[src/rtl/ssd_pkg.sv]
// Shared constants for the multiplexed seven-segment scan controller:
// register field positions, reset values and the hex-to-segment table.
package ssd_pkg;

  // Digit register fields
  localparam int VAL_LSB   = 0;
  localparam int VAL_W     = 4;
  localparam int DP_BIT    = 4;
  localparam int BLANK_BIT = 5;

  // Control register fields (brightness occupies [BRIGHT_W-1:0])
  localparam int GBLANK_BIT = 7;

  localparam logic [7:0] DIGIT_RST = 8'h20;
  localparam logic [6:0] SEG_OFF   = 7'h00;

  // Active-high {g,f,e,d,c,b,a}; entry 0 is the least significant slice.
  localparam logic [15:0][6:0] HEX_TABLE = {
    7'h71, 7'h79, 7'h5E, 7'h39, 7'h7C, 7'h77, 7'h6F, 7'h7F,
    7'h07, 7'h7D, 7'h6D, 7'h66, 7'h4F, 7'h5B, 7'h06, 7'h3F
  };

endpackage

[src/rtl/ssd_hex_decoder.sv]
// Combinational 4-bit hex value to active-high seven-segment pattern {g..a}.
module ssd_hex_decoder
  import ssd_pkg::*;
(
  input  logic [3:0] value,
  output logic [6:0] seg
);

  assign seg = HEX_TABLE[value];

endmodule

[src/rtl/ssd_scan_ctrl.sv]
// Multiplexed seven-segment scan controller with per-digit registers, PWM
// brightness and a dead cycle per slot. Define SSD_LZB_EN for leading-zero blanking.
module ssd_scan_ctrl
  import ssd_pkg::*;
#(
  parameter int N_DIGITS         = 4,
  parameter int SCAN_DIV         = 100000,
  parameter int BRIGHT_W         = 4,
  parameter bit ANODE_ACTIVE_LOW = 1'b1,
  parameter bit SEG_ACTIVE_LOW   = 1'b1,
  localparam int ADDR_W          = $clog2(N_DIGITS + 1)
) (
  input  logic                clk,
  input  logic                reset,
  input  logic                wr_en,
  input  logic [ADDR_W-1:0]   wr_addr,
  input  logic [7:0]          wr_data,
  output logic [N_DIGITS-1:0] ssd_anode,
  output logic [6:0]          ssd_seg,
  output logic                ssd_dp
);

  localparam int IDX_W = (N_DIGITS > 1) ? $clog2(N_DIGITS) : 1;
  localparam int PRE_W = $clog2(SCAN_DIV);

  localparam logic [ADDR_W-1:0]   CTRL_ADDR  = ADDR_W'(N_DIGITS);
  localparam logic [PRE_W-1:0]    PRE_LAST   = PRE_W'(SCAN_DIV - 1);
  localparam logic [IDX_W-1:0]    IDX_LAST   = IDX_W'(N_DIGITS - 1);
  localparam logic [N_DIGITS-1:0] ANODE_XOR  = {N_DIGITS{ANODE_ACTIVE_LOW}};
  localparam logic [6:0]          SEG_XOR    = {7{SEG_ACTIVE_LOW}};

  logic [7:0]          digit_q [N_DIGITS];
  logic [BRIGHT_W-1:0] bright_q;
  logic                gblank_q;
  logic [PRE_W-1:0]    presc_q;
  logic [IDX_W-1:0]    idx_q;
  logic [BRIGHT_W-1:0] pwm_q;

  logic [7:0]          cur_digit;
  logic [6:0]          dec_seg;
  logic                lzb_blank;
  logic                digit_blank;
  logic                anode_on;
  logic [N_DIGITS-1:0] anode_hi;
  logic [6:0]          seg_hi;
  logic                dp_hi;

  // Register file: address decode by loop keeps index widths exact.
  always_ff @(posedge clk or posedge reset) begin
    if (reset) begin
      for (int i = 0; i < N_DIGITS; i++) digit_q[i] <= DIGIT_RST;
      bright_q <= '1;
      gblank_q <= 1'b0;
    end else if (wr_en) begin
      for (int i = 0; i < N_DIGITS; i++) begin
        if (wr_addr == ADDR_W'(i)) digit_q[i] <= wr_data;
      end
      if (wr_addr == CTRL_ADDR) begin
        bright_q <= wr_data[BRIGHT_W-1:0];
        gblank_q <= wr_data[GBLANK_BIT];
      end
    end
  end

  always_ff @(posedge clk or posedge reset) begin
    if (reset) begin
      presc_q <= '0;
      idx_q   <= '0;
      pwm_q   <= '0;
    end else begin
      pwm_q <= pwm_q + 1'b1;
      if (presc_q == PRE_LAST) begin
        presc_q <= '0;
        idx_q   <= (idx_q == IDX_LAST) ? '0 : idx_q + 1'b1;
      end else begin
        presc_q <= presc_q + 1'b1;
      end
    end
  end

  always_comb begin
    cur_digit = digit_q[0];
    for (int i = 0; i < N_DIGITS; i++) begin
      if (idx_q == IDX_W'(i)) cur_digit = digit_q[i];
    end
  end

`ifdef SSD_LZB_EN
  // zero_above[i]: digit i and every higher digit hold value 0 with dp clear.
  logic [N_DIGITS:0] zero_above;

  always_comb begin
    zero_above           = '0;
    zero_above[N_DIGITS] = 1'b1;
    for (int i = N_DIGITS - 1; i >= 0; i--) begin
      zero_above[i] = zero_above[i+1] && (digit_q[i][DP_BIT:VAL_LSB] == 5'd0);
    end
    lzb_blank = 1'b0;
    for (int i = 1; i < N_DIGITS; i++) begin
      if (idx_q == IDX_W'(i) && zero_above[i]) lzb_blank = 1'b1;
    end
  end
`else
  assign lzb_blank = 1'b0;
`endif

  ssd_hex_decoder u_dec (
    .value (cur_digit[VAL_LSB +: VAL_W]),
    .seg   (dec_seg)
  );

  assign digit_blank = cur_digit[BLANK_BIT] | gblank_q | lzb_blank;
  assign anode_on    = !digit_blank && (presc_q != PRE_LAST) && (pwm_q <= bright_q);
  assign seg_hi      = digit_blank ? SEG_OFF : dec_seg;
  assign dp_hi       = !digit_blank && cur_digit[DP_BIT];

  always_comb begin
    anode_hi = '0;
    for (int i = 0; i < N_DIGITS; i++) begin
      if (anode_on && idx_q == IDX_W'(i)) anode_hi[i] = 1'b1;
    end
  end

  // Pins are registered in active-high form then flipped to board polarity.
  always_ff @(posedge clk or posedge reset) begin
    if (reset) begin
      ssd_anode <= ANODE_XOR;
      ssd_seg   <= SEG_OFF ^ SEG_XOR;
      ssd_dp    <= SEG_ACTIVE_LOW;
    end else begin
      ssd_anode <= anode_hi ^ ANODE_XOR;
      ssd_seg   <= seg_hi ^ SEG_XOR;
      ssd_dp    <= dp_hi ^ SEG_ACTIVE_LOW;
    end
  end

endmodule

[config.mk]
export PLATFORM = ihp-sg13g2
export DESIGN_NAME = ssd_scan_ctrl
export DESIGN_NICKNAME = d
export VERILOG_FILES = /design/src/rtl/ssd_pkg.sv /design/src/rtl/ssd_hex_decoder.sv /design/src/rtl/ssd_scan_ctrl.sv
export SDC_FILE = /design/constraint.sdc
export NUM_CORES = 1
export LEC_CHECK = 0
export ABC_CLOCK_PERIOD_IN_PS = 2000
export BUFFER_PORTS_ARGS = -buffer_cell sg13g2_buf_2
export CAP_MARGIN = 20
export CORE_AREA = 18 18 123 126
export DETAILED_ROUTE_END_ITERATION = 10
export DIE_AREA = 0 0 141 144
export PLACE_DENSITY = 0.7
export REMOVE_ABC_BUFFERS = 1
export SLEW_MARGIN = 20
export SYNTH_ARGS = -nofsm -noshare
export SYNTH_HDL_FRONTEND = slang
export SYNTH_SLANG_ARGS = --single-unit
[constraint.sdc]
create_clock -name clk -period 2 [get_ports clk]
set_input_delay 0.1 -clock clk [delete_from_list [all_inputs] [get_ports clk]]
set_output_delay 0.1 -clock clk [all_outputs]
set_load 0.01 [all_outputs]
Yosys cells after proc, flatten, opt, wreduce, memory -nomap -nowiden

Memories as Yosys holds them, arrays and structs flattened.
Index checks and enable logic that the tools add are counted.

$add $sub $neg: 3
$lt $le $gt $ge: 2
Equal/unequal tests: 9
Mux-type cells: 11
Bitwise gates (word level): 4
Reductions and logical operators: 15

Operators with widths:

| kind                                                       | number |
|---|---|
| two-way mux 6 bit                                          | 3 |
| adder 17 x 1 -> 17 bit, second input constant              | 1 |
| equality test 17 bit, second input constant                | 1 |
| two-way mux 17 bit                                         | 1 |
| inequality test 17 bit, second input constant              | 1 |
| two-way mux 7 bit                                          | 2 |
| AND reduction 2 bit                                        | 5 |
| logical AND 1 bit                                          | 7 |
| inverter 7 bit                                             | 1 |
| equality test 3 x 2 -> 1 bit, second input constant        | 2 |
| less-than comparator 4 x 5 -> 1 bit, second input constant | 1 |
| adder 4 x 1 -> 4 bit, second input constant                | 1 |
| equality test 2 bit, second input constant                 | 2 |
| less-or-equal comparator 4 bit                             | 1 |
| two-way mux 1 bit                                          | 4 |
| inverter 4 bit                                             | 1 |
| equality test 3 x 1 -> 1 bit, second input constant        | 1 |
| equality test 3 bit, second input constant                 | 1 |
| logical NOT 3 bit                                          | 1 |
| adder 2 x 1 -> 2 bit, second input constant                | 1 |
| equality test 2 x 1 -> 1 bit, second input constant        | 1 |
| logical NOT 2 bit                                          | 1 |
| two-way mux 2 bit                                          | 1 |
| logical NOT 1 bit                                          | 1 |
| 2 further kinds                                            | 2 |

Flip-flop bits (word level): 64
Bits in read-only memories: 112
Input port bits: 14
Output and inout port bits: 12
Word-level logic and storage cells: 57
Memories: 1

Memory list:

| memory           | words | bits a word | read ports | clocked after memory_dff | write ports | RTL line             | text |
|---|---|---|---|---|---|---|---|
| (name not given) | 16    | 7           | 1          | 0                        | 0           | ssd_hex_decoder.sv:9 | `assign seg = HEX_TABLE[value];` |

Depth between registers and ports, before layout

Gate-level depths: netlist of run 1.

Depth in word-level cells: 11
Gate-level depth with buffers: 6
Depth with buffers taken out: 4

Cells and area by module

A second synthesis of run 1 with hierarchy kept.

Cell total of the unflattened synthesis: 264
Area total of the unflattened synthesis: 5,392.2 um^2

By module, submodules not included:

| module          | instances | cells an instance | area each (um^2) | sequential area each (um^2) |
|---|---|---|---|---|
| ssd_scan_ctrl   | 1         | 230               | 5,051.3          | 3,135.3 |
| ssd_hex_decoder | 1         | 34                | 340.9            | 0.0 |

Least setup slack after synthesis of run 1

OpenSTA, ideal clock, no wires.

Kind: reg2reg
Start point: register presc_q[1]
End point: register idx_q[0]
Setup time: 0.131 ns
Arrival: 0.889 ns
Data required time: 1.869 ns
Slack: 0.980 ns
Cell stages (with the launch flop): 6
Path buffers: 1
Clock period less this slack: 1.020 ns
Cell sequence: dfrbpq_1 and4_2 nand4_1 buf_4 nor2_2 xnor2_1

Cells in the longest elaborated chain, start to end: 1

Ends and longest elaborated chain:

| item                     | RTL line            | text |
|---|---|---|
| start: declaration       | ssd_scan_ctrl.sv:35 | `logic [PRE_W-1:0] presc_q;` |
| start signal: assignment | ssd_scan_ctrl.sv:76 | `presc_q <= presc_q + 1'b1;` |
| equality test 17 bit     | ssd_scan_ctrl.sv:72 | `if (presc_q == PRE_LAST) begin` |
| end signal: assignment   | ssd_scan_ctrl.sv:74 | `idx_q <= (idx_q == IDX_LAST) ? '0 : idx_q + 1'b1;` |
| end: declaration         | ssd_scan_ctrl.sv:36 | `logic [IDX_W-1:0] idx_q;` |

No other way between the ends.
A chain may end at the register's enable or synchronous reset.

Final worst setup path of run 1

Start point: register idx_q[0]
End point: register ssd_seg[1]

Cells in the longest elaborated chain, start to end: 8
Elaborated cells on any way between the ends: 11
Those cells by class: 3 x eq/ne; 5 x mux; 2 x bitwise; 1 x memory

Ends and longest elaborated chain:

| item                                    | RTL line             | text |
|---|---|---|
| equality test 2 x 1 -> 1 bit            | ssd_scan_ctrl.sv:84  | `if (idx_q == IDX_W'(i)) cur_digit = digit_q[i];` |
| two-way mux 6 bit (2 in series)         | ssd_scan_ctrl.sv:84  |  |
| two-way mux 6 bit *                     | ssd_scan_ctrl.sv:84  |  |
| memory read (16 x 7 bit)                | -                    |  |
| two-way mux 7 bit (implied by the code) | ssd_hex_decoder.sv:9 |  |
| two-way mux 7 bit *                     | ssd_scan_ctrl.sv:114 | `assign seg_hi = digit_blank ? SEG_OFF : dec_seg;` |
| inverter 7 bit (no line) *              | -                    |  |
| end signal: assignment                  | ssd_scan_ctrl.sv:128 | `ssd_seg <= SEG_OFF ^ SEG_XOR;` |
| end signal: assignment                  | ssd_scan_ctrl.sv:132 | `ssd_seg <= seg_hi ^ SEG_XOR;` |
| end: declaration                        | ssd_scan_ctrl.sv:19  | `output logic [6:0] ssd_seg,` |

Every way passes the cells marked *; elsewhere a longest branch is shown, timed or not. The select of a mux whose other input is x is not followed.

==> results of run 1 <==
-- layout make-up --
| type | count | area, um^2 |
|---|---|---|
| repair buffers | 47 | 450 |
| flip-flops and latches | 64 | 3140 |
| clock buffers | 17 | 392 |
| inverters | 26 | 142 |
| fillers | 586 | 4980 |
| multi-input cells | 159 | 1970 |
-- final timing paths --
path                                            from                      end  depth (start not counted)
worst max-delay path            idx_q[0]$_DFFE_PP0P_     ssd_seg[1]$_DFF_PP1_                          5
worst min-delay path                           wr_en  bright_q[0]$_DFFE_PP1P_                          4
worst max register to register  idx_q[0]$_DFFE_PP0P_     ssd_seg[1]$_DFF_PP1_                          5
worst min register to register    pwm_q[3]$_DFF_PP0_       pwm_q[3]$_DFF_PP0_                          1
max in group asynchronous                      reset   digit_q[3]$_DFFE_PP0P_                          5
min in group asynchronous                      reset     presc_q[1]$_DFF_PP0_                          2
-- critical path: stages (launching register included) --
cell and delay, ps:
dfrbpq_1 280, buf_1 250, mux4_1 380, nor2_1 140, mux2_1 130, a221oi_1 60
-- state kept, by name, summed over array words and instances (netlist names) --
| signal | cells |
|---|---|
| presc_q | 17 |
| digit_q | 24 |
| idx_q | 2 |
| ssd_anode | 4 |
| ssd_seg | 7 |
| pwm_q | 4 |
| bright_q | 4 |
| ssd_dp | 1 |
| gblank_q | 1 |
-- power groups by stage --
stage | registers, mW | clock network (mW) | logic (mW)
finish | 1.96 | 0.936 | 0.295
global route | 1.97 | 1.01 | 0.330
CTS | 1.96 | 0.952 | 0.297
detailed placement | 1.97 | 0 | 0.287
global placement | 1.97 | 0 | 0.279
floorplan | 1.96 | 0 | 0.206
-- routing by layer --
metal   vias up  wire length, um
Metal1     1062                -
Metal2      850             4060
Metal3       23             3420
Metal4        0               59
Metal5        -                0
-- cells in the final DEF (no fill, tap or decap) --
master          n
buf_2          25
nand4_1         8
and3_1          3
nand3b_1        2
and4_2          1
dlygate4sd3_1   7
a221oi_1        5
and2_1          4
buf_4           1
mux2_1         22
nand3_1         6
mux4_1          6
dfrbpq_1       64
nand2b_1        6
nor2_2          2
buf_8          16
o21ai_1        13
a22oi_1         2
xor2_1          5
a21oi_1         7
nor4_2          1
or4_1           1
xnor2_1        14
or2_1           1
inv_1          26
buf_1          15
nor3_1          4
or3_1           2
nor2_1         17
nand2_1        17
nor4_1          6
or3_2           1
nor2b_1         3
-- stage by stage --
step	cells	power, mW	hold WS [ps]	worst slack, ps
floorplan	249	2.17	172	571
global placement	289	2.25	261	639
detailed placement	289	2.26	262	613
CTS	313	3.21	62.2	606
global route	313	3.31	67.8	499
finish	313	3.19	73.7	621
-- cell families after synthesis --
group	count (synthesis)	synth area share (%)
buffers and inverters	36	4.86
AND/OR/NAND/NOR	85	14.8
XOR/XNOR	19	5.14
flip-flops	64	58.4
AO/OA/AOI/OAI	27	5.13
multiplexers	28	11.7
-- synth_stat cells, drive strengths merged (6+ instances only) --
cell type	instances
mux4	6
xnor2	14
o21ai	13
nand3	6
nor4	7
nand2	17
buf	10
dfrbpq	64
nand2b	6
nor2	19
a21oi	7
mux2	22
inv	26
nand4	8
==> out/metrics.yaml, run 1 <==
floorplan:
  core_area_um2: 11100
  tap_cells: 0
  die_area_um2: 20300
  rows: 28
  start_util_pct: 48.5
  die_x_um: 141
  pin_count: 26
  die_y_um: 144
setup_path:
  r2r_slack_ps: 620
  cp.arrival_ps: 1570
  critPathRequiredTime_ps: 2190
  crit_path_max_fanout: 8
  crit_type: "flip-flop to flip-flop"
  cp-end-kind: "flip-flop"
  cp-start-kind: "flip-flop"
cts:
  cts_resized: 0
  cts_setup_buffers: 0
  htreeDepth: 4
  clock_latency_ps: 330
  clock-sinks: 64
  tritoncts: "built"
  cts_buffer_depth: 2
  clk_pin_slew_ps: 30
  cts_buffers: 17
  postCtsHoldBufs: 7
  root_buffer: "buf_4"
global_routing:
  use_metal2_pct: 13.8
  antenna_found_initial: 0
  first_global_vias: 2115
  grt_pass1_wl_um: 12800
  use_metal3_pct: 9.07
  metal4_usage_pct: 0
  grtUsageTotal_pct: 5.61
  grt.busiest_layer: "Metal2"
  grt_max_degree: 17
  grt_overflow_total: 0
synth:
  synthTopCellsByArea: "dfrbpq_1 58%, mux2_1 7.4%, mux4_1 4.3%"
  syn_area_um2: 5370
  synthCells: 259
  syn-mean-instance-area_um2: 20.7
  synth_ff_type: "dfrbpq_1"
  synth_seq_cells: 64
  ys_seq_area_share_pct: 58.4
  synth_cell_type_count: 32
  yosysTopAreaCell: "dfrbpq_1"
  yosys_warnings: 1
  synth_top_area_share_pct: 58.4
routing:
  firstDrtPassIters: 4
  wl_um: 7540
  antenna_left: 0
  drt_iter0_drc: 96
  routedWlPerCell_um: 24.1
  viasPerCell: 6.18
  vias: 1935
  drc_errors: 0
sta:
  worst_slew_pin_slew_ps: 421
  fin_skew_ps: 4.36
  period_minus_slack_ps: 1380
  finalHoldViolations: 0
  fmax_mhz: 725
  drv_fanout: 1
  slew_headroom_pct: 83.2
  drv_slew: 0
  fin_crit_sh_pct: 69.0
  rsz0062_at_grt: "false"
  setup_viol: 0
  tns_ps: 0
power:
  power_leakage_nw: 348
  internal_power_mw: 2.67
  p_sw_share_pct: 16.4
  p_clk_share_pct: 29.3
  power_frac_seq_pct: 61.4
  pwr-share-comb_pct: 9.2
  vdd_drop_max_v: 0.00448
  p_per_area_nw_per_um2: 524
  p_sw_mw: 0.525
outcome:
  violations: "max-fanout violations"
  status: "complete, but fails checks"
layout:
  drive_above_1_share_pct: 15.0
  syn_to_final_growth_pct: 13.4
  antennaDiodeCount: 0
  final_core_util_pct: 55.0
  fin_area_um2: 6090
  num-nets-final: 329
place:
  dp_hpwl_um: 5340
  place_congestion: 0.525
  dpl_cell_area_um2: 5590
  port_buffers: 24
run:
  maxCapViolCount: 0
hold_path:
  holdCritPathClass: "input port to flip-flop"
(Power assumes the default switching activity.)
==> run 2: changes to the inputs <==
- ABC_CLOCK_PERIOD_IN_PS: 2000 -> 1400
- clock period: 2 -> 1.4 ns (I/O delays scaled with it)
==> out/metrics.yaml, run 2 (same netlist as run 1, synthesis figures left out) <==
sta:
  drv_fanout: 1  # unchanged
  fin_crit_sh_pct: 87.5  # was 69.0%
  slew_headroom_pct: 87.9  # was 83.2%
  rsz0062_at_grt: "false"  # unchanged
  drv_slew: 0  # unchanged
  worst_slew_pin_slew_ps: 303  # was 421 ps
  setup_viol: 0  # unchanged
  fin_worst_hold_slack_ps: 48.3  # was 73.7 ps
  fmax_mhz: 816  # was 725 MHz
  tns_ps: 0  # unchanged
  finalHoldViolations: 0  # unchanged
  setup_ws_ps: 174  # was 621 ps
  period_minus_slack_ps: 1230  # was 1380 ps
  fin_skew_ps: 2.98  # was 4.36 ps
place:
  post-place-ws_ps: 186  # was 613 ps
  port_buffers: 24  # unchanged
  dpl_cell_area_um2: 5650  # was 5590 um^2
  dp_cells: 296  # was 289
  dp_hpwl_um: 5350  # was 5340 um
  place_congestion: 0.523  # was 0.525
global_routing:
  grt_pass1_wl_um: 12500  # was 12800 um
  antenna_found_initial: 0  # unchanged
  grt_max_degree: 17  # unchanged
  grtUsageTotal_pct: 5.54  # was 5.61%
  first_global_vias: 2125  # was 2115
  grt_overflow_total: 0  # unchanged
cts:
  cts_setup_buffers: 0  # unchanged
  cts_buffers: 17  # unchanged
  clock-sinks: 64  # unchanged
  tritoncts: "built"  # unchanged
  clk_pin_slew_ps: 30  # about the same
  cts_buffer_depth: 2  # unchanged
  postCtsHoldBufs: 7  # unchanged
  cts_resized: 0  # unchanged
  clock_latency_ps: 330  # about the same
  root_buffer: "buf_4"  # unchanged
  htreeDepth: 4  # unchanged
routing:
  antenna_left: 0  # unchanged
  wl_um: 7440  # was 7540 um
  firstDrtPassIters: 4  # unchanged
  drc_errors: 0  # unchanged
  viasPerCell: 5.99  # was 6.18
  vias: 1918  # was 1935
  drt_iter0_drc: 99  # was 96
  routedWlPerCell_um: 23.2  # was 24.1 um
layout:
  drive_above_1_share_pct: 15.3  # was 15.0%
  fin_area_um2: 6160  # was 6090 um^2
  syn_to_final_growth_pct: 14.7  # was 13.4%
  layout_commonest_cell: "dfrbpq_1"  # unchanged
  finalNonFillerCells: 320  # was 313
  largest-register: "digit_q"  # unchanged
  largest_reg_flops: 24  # unchanged
  antennaDiodeCount: 0  # unchanged
  final_core_util_pct: 55.6  # was 55.0%
  num-nets-final: 336  # was 329
  top_regs: "digit_q x24, presc_q x17, ssd_seg x7"  # unchanged
  final_cell_mix: "64 x dfrbpq_1, 26 x inv_1, 25 x buf_2"  # unchanged
floorplan:
  die_y_um: 144  # unchanged
  core_area_um2: 11100  # unchanged
  die_area_um2: 20300  # unchanged
  start_util_pct: 48.5  # unchanged
  rows: 28  # unchanged
  tap_cells: 0  # unchanged
  die_x_um: 141  # unchanged
  pin_count: 26  # unchanged
outcome:
  status: "complete, but fails checks"  # unchanged
  violations: "max-fanout violations"  # unchanged
power:
  vdd_drop_max_v: 0.0108  # was 0.00448 V
  power_leakage_nw: 347  # was 348 nW
  p_per_area_nw_per_um2: 741  # was 524 nW/um^2
  total_power_mw: 4.56  # was 3.19 mW
run:
  maxCapViolCount: 0  # unchanged
setup_path:
  critPathRequiredTime_ps: 1590  # was 2190 ps
  crit_type: "flip-flop to flip-flop"  # unchanged
  cp-start-kind: "flip-flop"  # unchanged
  cp.arrival_ps: 1420  # was 1570 ps
  crit_path_max_fanout: 8  # unchanged
  cp-end-kind: "flip-flop"  # unchanged
  reg2reg_depth: 5  # unchanged
hold_path:
  holdCritPathClass: "input port to async pin"  # was input port to flip-flop
==> run 2: changes by cell type in the layout (fill, tap and decap cells not counted) <==
cell | previous run | this run
buf_4 | 1 | 3
buf_1 | 15 | 20
==> run 2: per-layer routing <==
| layer | global-route usage (%) | vias up | part of all wire [%] | wire, um |
|---|---|---|---|---|
| Metal4 | 0 | 0 | 0.94 | 70 |
| Metal1 | - | 1073 | - | - |
| Metal3 | 8.83 | 9 | 45 | 3340 |
| Metal5 | 0 | - | 0 | 0 |
| Metal2 | 13.8 | 836 | 54 | 4030 |
==> run 2: cell type report <==
cell class                      instances  area, um^2
Fill cell                             580        4920
Inverter                               26         142
Multi-Input combinational cell        159        1970
Clock buffer                           17         392
Sequential cell                        64        3140
Timing Repair Buffer                   54         515
==> run 2: path summary, 6_finish.rpt <==
path | start | endpoint | slack (ps)
min in group clk | wr_en | bright_q[1]$_DFFE_PP1P_ | 50
min reg2reg | pwm_q[3]$_DFF_PP0_ | pwm_q[3]$_DFF_PP0_ | 280
max in group asynchronous | reset | ssd_dp$_DFF_PP1_ | 880
min | reset | digit_q[2]$_DFFE_PP0P_ | 50
max reg2reg | idx_q[0]$_DFFE_PP0P_ | ssd_seg[5]$_DFF_PP1_ | 170
max | idx_q[0]$_DFFE_PP0P_ | ssd_seg[5]$_DFF_PP1_ | 170
==> run 2: critical path, stage by stage, from the launching register on <==
cell and delay (ps):
dfrbpq_1 250, buf_4 180, mux4_1 330, buf_1 120
nor2_1 110, a221oi_1 100
==> run 2: report_power, final <==
part / switching (mW) / total (mW) / internal [mW]
Clock: 0.476 / 1.33 / 0.858
Sequential: 0.0621 / 2.80 / 2.74
Combinational: 0.206 / 0.429 / 0.223
Total: 0.745 / 4.56 / 3.82
==> run 3: changes to the inputs <==
--- a/config.mk
+++ b/config.mk
@@ -12,4 +12,5 @@
 export DETAILED_ROUTE_END_ITERATION = 10
 export DIE_AREA = 0 0 141 144
+export GPL_TIMING_DRIVEN = 0
 export PLACE_DENSITY = 0.7
 export REMOVE_ABC_BUFFERS = 1
==> constraint.sdc (replaced) <==
create_clock -name clk -period 1.4 [get_ports clk]
set_input_delay 0.14 -clock clk [delete_from_list [all_inputs] [get_ports clk]]
set_output_delay 0.14 -clock clk [all_outputs]
set_load 0.01 [all_outputs]
==> out/metrics.yaml, run 3 (same netlist as run 1, synthesis figures left out) <==
outcome:
  status: "complete, but fails checks"  # unchanged
  violations: "max-fanout violations"  # unchanged
power:
  p_sw_share_pct: 16.5  # was 16.3%
  vdd_drop_max_v: 0.00853  # was 0.0108 V
  p_sw_mw: 0.754  # was 0.745 mW
  pwr-share-comb_pct: 9.4  # about the same
  power_leakage_nw: 349  # was 347 nW
  power_frac_seq_pct: 61.3  # about the same
  p_clk_share_pct: 29.3  # about the same
  p_per_area_nw_per_um2: 745  # was 741 nW/um^2
  internal_power_mw: 3.81  # was 3.82 mW
cts:
  clk_pin_slew_ps: 30  # about the same
  clock_latency_ps: 330  # about the same
  tritoncts: "built"  # unchanged
  clock-sinks: 64  # unchanged
  cts_buffer_depth: 2  # unchanged
  root_buffer: "buf_4"  # unchanged
  cts_buffers: 17  # unchanged
  htreeDepth: 4  # unchanged
setup_path:
  r2r_slack_ps: 110  # was 170 ps
  cp-end-kind: "flip-flop"  # unchanged
  cp-start-kind: "flip-flop"  # unchanged
  crit_type: "flip-flop to flip-flop"  # unchanged
  crit_path_max_fanout: 8  # unchanged
  cp.arrival_ps: 1480  # was 1420 ps
  critPathRequiredTime_ps: 1590  # about the same
layout:
  antennaDiodeCount: 0  # unchanged
  largest-register: "digit_q"  # unchanged
  top_regs: "digit_q x24, presc_q x17, ssd_seg x7"  # unchanged
  multi_input_area_um2: 1970  # unchanged
  largest_reg_flops: 24  # unchanged
  layout_commonest_cell: "dfrbpq_1"  # unchanged
  fin_area_um2: 6130  # was 6160 um^2
  regArea_um2: 3140  # unchanged
  syn_to_final_growth_pct: 14.1  # was 14.7%
  drive_above_1_share_pct: 15.7  # was 15.3%
  num-fill-cells: 580  # unchanged
  finalNonFillerCells: 318  # was 320
  final_cell_mix: "64 x dfrbpq_1, 26 x inv_1, 26 x buf_2"  # was 64 x dfrbpq_1, 26 x inv_1, 25 x buf_2
  num-nets-final: 334  # was 336
sta:
  period_minus_slack_ps: 1290  # was 1230 ps
  slew_headroom_pct: 84.2  # was 87.9%
  finalHoldViolations: 0  # unchanged
  setup_viol: 0  # unchanged
  fmax_mhz: 775  # was 816 MHz
  drv_slew: 0  # unchanged
  fin_skew_ps: 5.34  # was 2.98 ps
  fin_crit_sh_pct: 92.2  # was 87.5%
  drv_fanout: 1  # unchanged
  setup_ws_ps: 109  # was 174 ps
  rsz0062_at_grt: "false"  # unchanged
  worst_slew_pin_slew_ps: 396  # was 303 ps
hold_path:
  holdCritPathClass: "input port to flip-flop"  # was input port to async pin
global_routing:
  grt_pass1_wl_um: 13300  # was 12500 um
  grt_max_degree: 17  # unchanged
  grt_overflow_total: 0  # unchanged
  grtUsageTotal_pct: 5.85  # was 5.54%
  first_global_vias: 2135  # was 2125
  antenna_found_initial: 0  # unchanged
place:
  dpl_cell_area_um2: 5610  # was 5650 um^2
  dp_hpwl_um: 5680  # was 5350 um
  dp_cells: 293  # was 296
  port_buffers: 24  # unchanged
  place_congestion: 0.522  # was 0.523
  post-place-ws_ps: -71.6  # was 186 ps
floorplan:
  die_y_um: 144  # unchanged
  rows: 28  # unchanged
  die_x_um: 141  # unchanged
  die_area_um2: 20300  # unchanged
  core_area_um2: 11100  # unchanged
  start_util_pct: 48.5  # unchanged
  tap_cells: 0  # unchanged
  pin_count: 26  # unchanged
routing:
  viasPerCell: 6.27  # was 5.99
  vias: 1994  # was 1918
  antenna_left: 0  # unchanged
  firstDrtPassIters: 4  # unchanged
  drc_errors: 0  # unchanged
  wl_um: 7870  # was 7440 um
  routedWlPerCell_um: 24.7  # was 23.2 um
  drt_iter0_drc: 91  # was 99
run:
  maxCapViolCount: 0  # unchanged
## run 3: power by group through the flow
| stage | logic, mW | clock network, mW | registers [mW] |
|---|---|---|---|
| 6_report | 0.430 | 1.34 | 2.80 |
| 5_1_grt | 0.481 | 1.45 | 2.82 |
| 4_1_cts | 0.430 | 1.37 | 2.80 |
| 3_5_place_dp | 0.421 | 0 | 2.82 |
| 3_3_place_gp | 0.385 | 0 | 2.83 |
| 2_1_floorplan | 0.294 | 0 | 2.80 |
## run 3: final timing paths
| path | from | end | depth (start not counted) |
|---|---|---|---|
| max in group asynchronous | reset | digit_q[24]$_DFFE_PP0P_ | 5 |
| worst min-delay path | wr_data[4] | digit_q[20]$_DFFE_PP0P_ | 2 |
| worst max register to register | idx_q[0]$_DFFE_PP0P_ | ssd_seg[5]$_DFF_PP1_ | 6 |
| worst max-delay path | idx_q[0]$_DFFE_PP0P_ | ssd_seg[5]$_DFF_PP1_ | 6 |
| worst min register to register | digit_q[29]$_DFFE_PP1P_ | digit_q[29]$_DFFE_PP1P_ | 2 |
| min in group asynchronous | reset | ssd_anode[2]$_DFF_PP1_ | 3 |
## run 3: timing repair
action,CTS,global route
gates resized for setup,1,3
hold endpoints to repair,7,0
setup buffers,0,3
cloned,0,0
endpoints found under the setup margin,6,14
hold buffers,5,0
pin swaps,0,1
## run 3: per-stage QoR
| step | utilization, % | power (mW) | hold slack, ps | TNS [ps] |
|---|---|---|---|---|
| final | 55.3 | 4.57 | 31.1 | 0 |
| after global placement | 49.4 | 3.21 | 271 | -30850 |
| after detailed placement | 50.7 | 3.24 | 282 | -237 |
| after floorplan | - | 3.10 | 212 | -4400 |
| after global routing | 55.3 | 4.75 | 5.74 | 0 |
| after CTS | 55.0 | 4.60 | 14.0 | 0 |
## run 3: metal layers
| layer | GRT usage (%) | wire length, um |
|---|---|---|
| Metal2 | 14.0 | 4160 |
| Metal3 | 9.76 | 3610 |
| Metal4 | 0 | 102 |
| Metal5 | 0 | 0 |
## run 3: critical path: stages, from the launching register on
cell,delay (ps)
dfrbpq_1,230
buf_4,180
mux4_1,200
buf_1,170
nor2b_1,170
o21ai_1,80
a221oi_1,120
## run 3: cell type report
cell class / instances / area share, %
inverters: 26 / 2.31
repair buffers: 52 / 7.91
flip-flops and latches: 64 / 51.2
clock buffers: 17 / 6.40
multi-input cells: 159 / 32.2
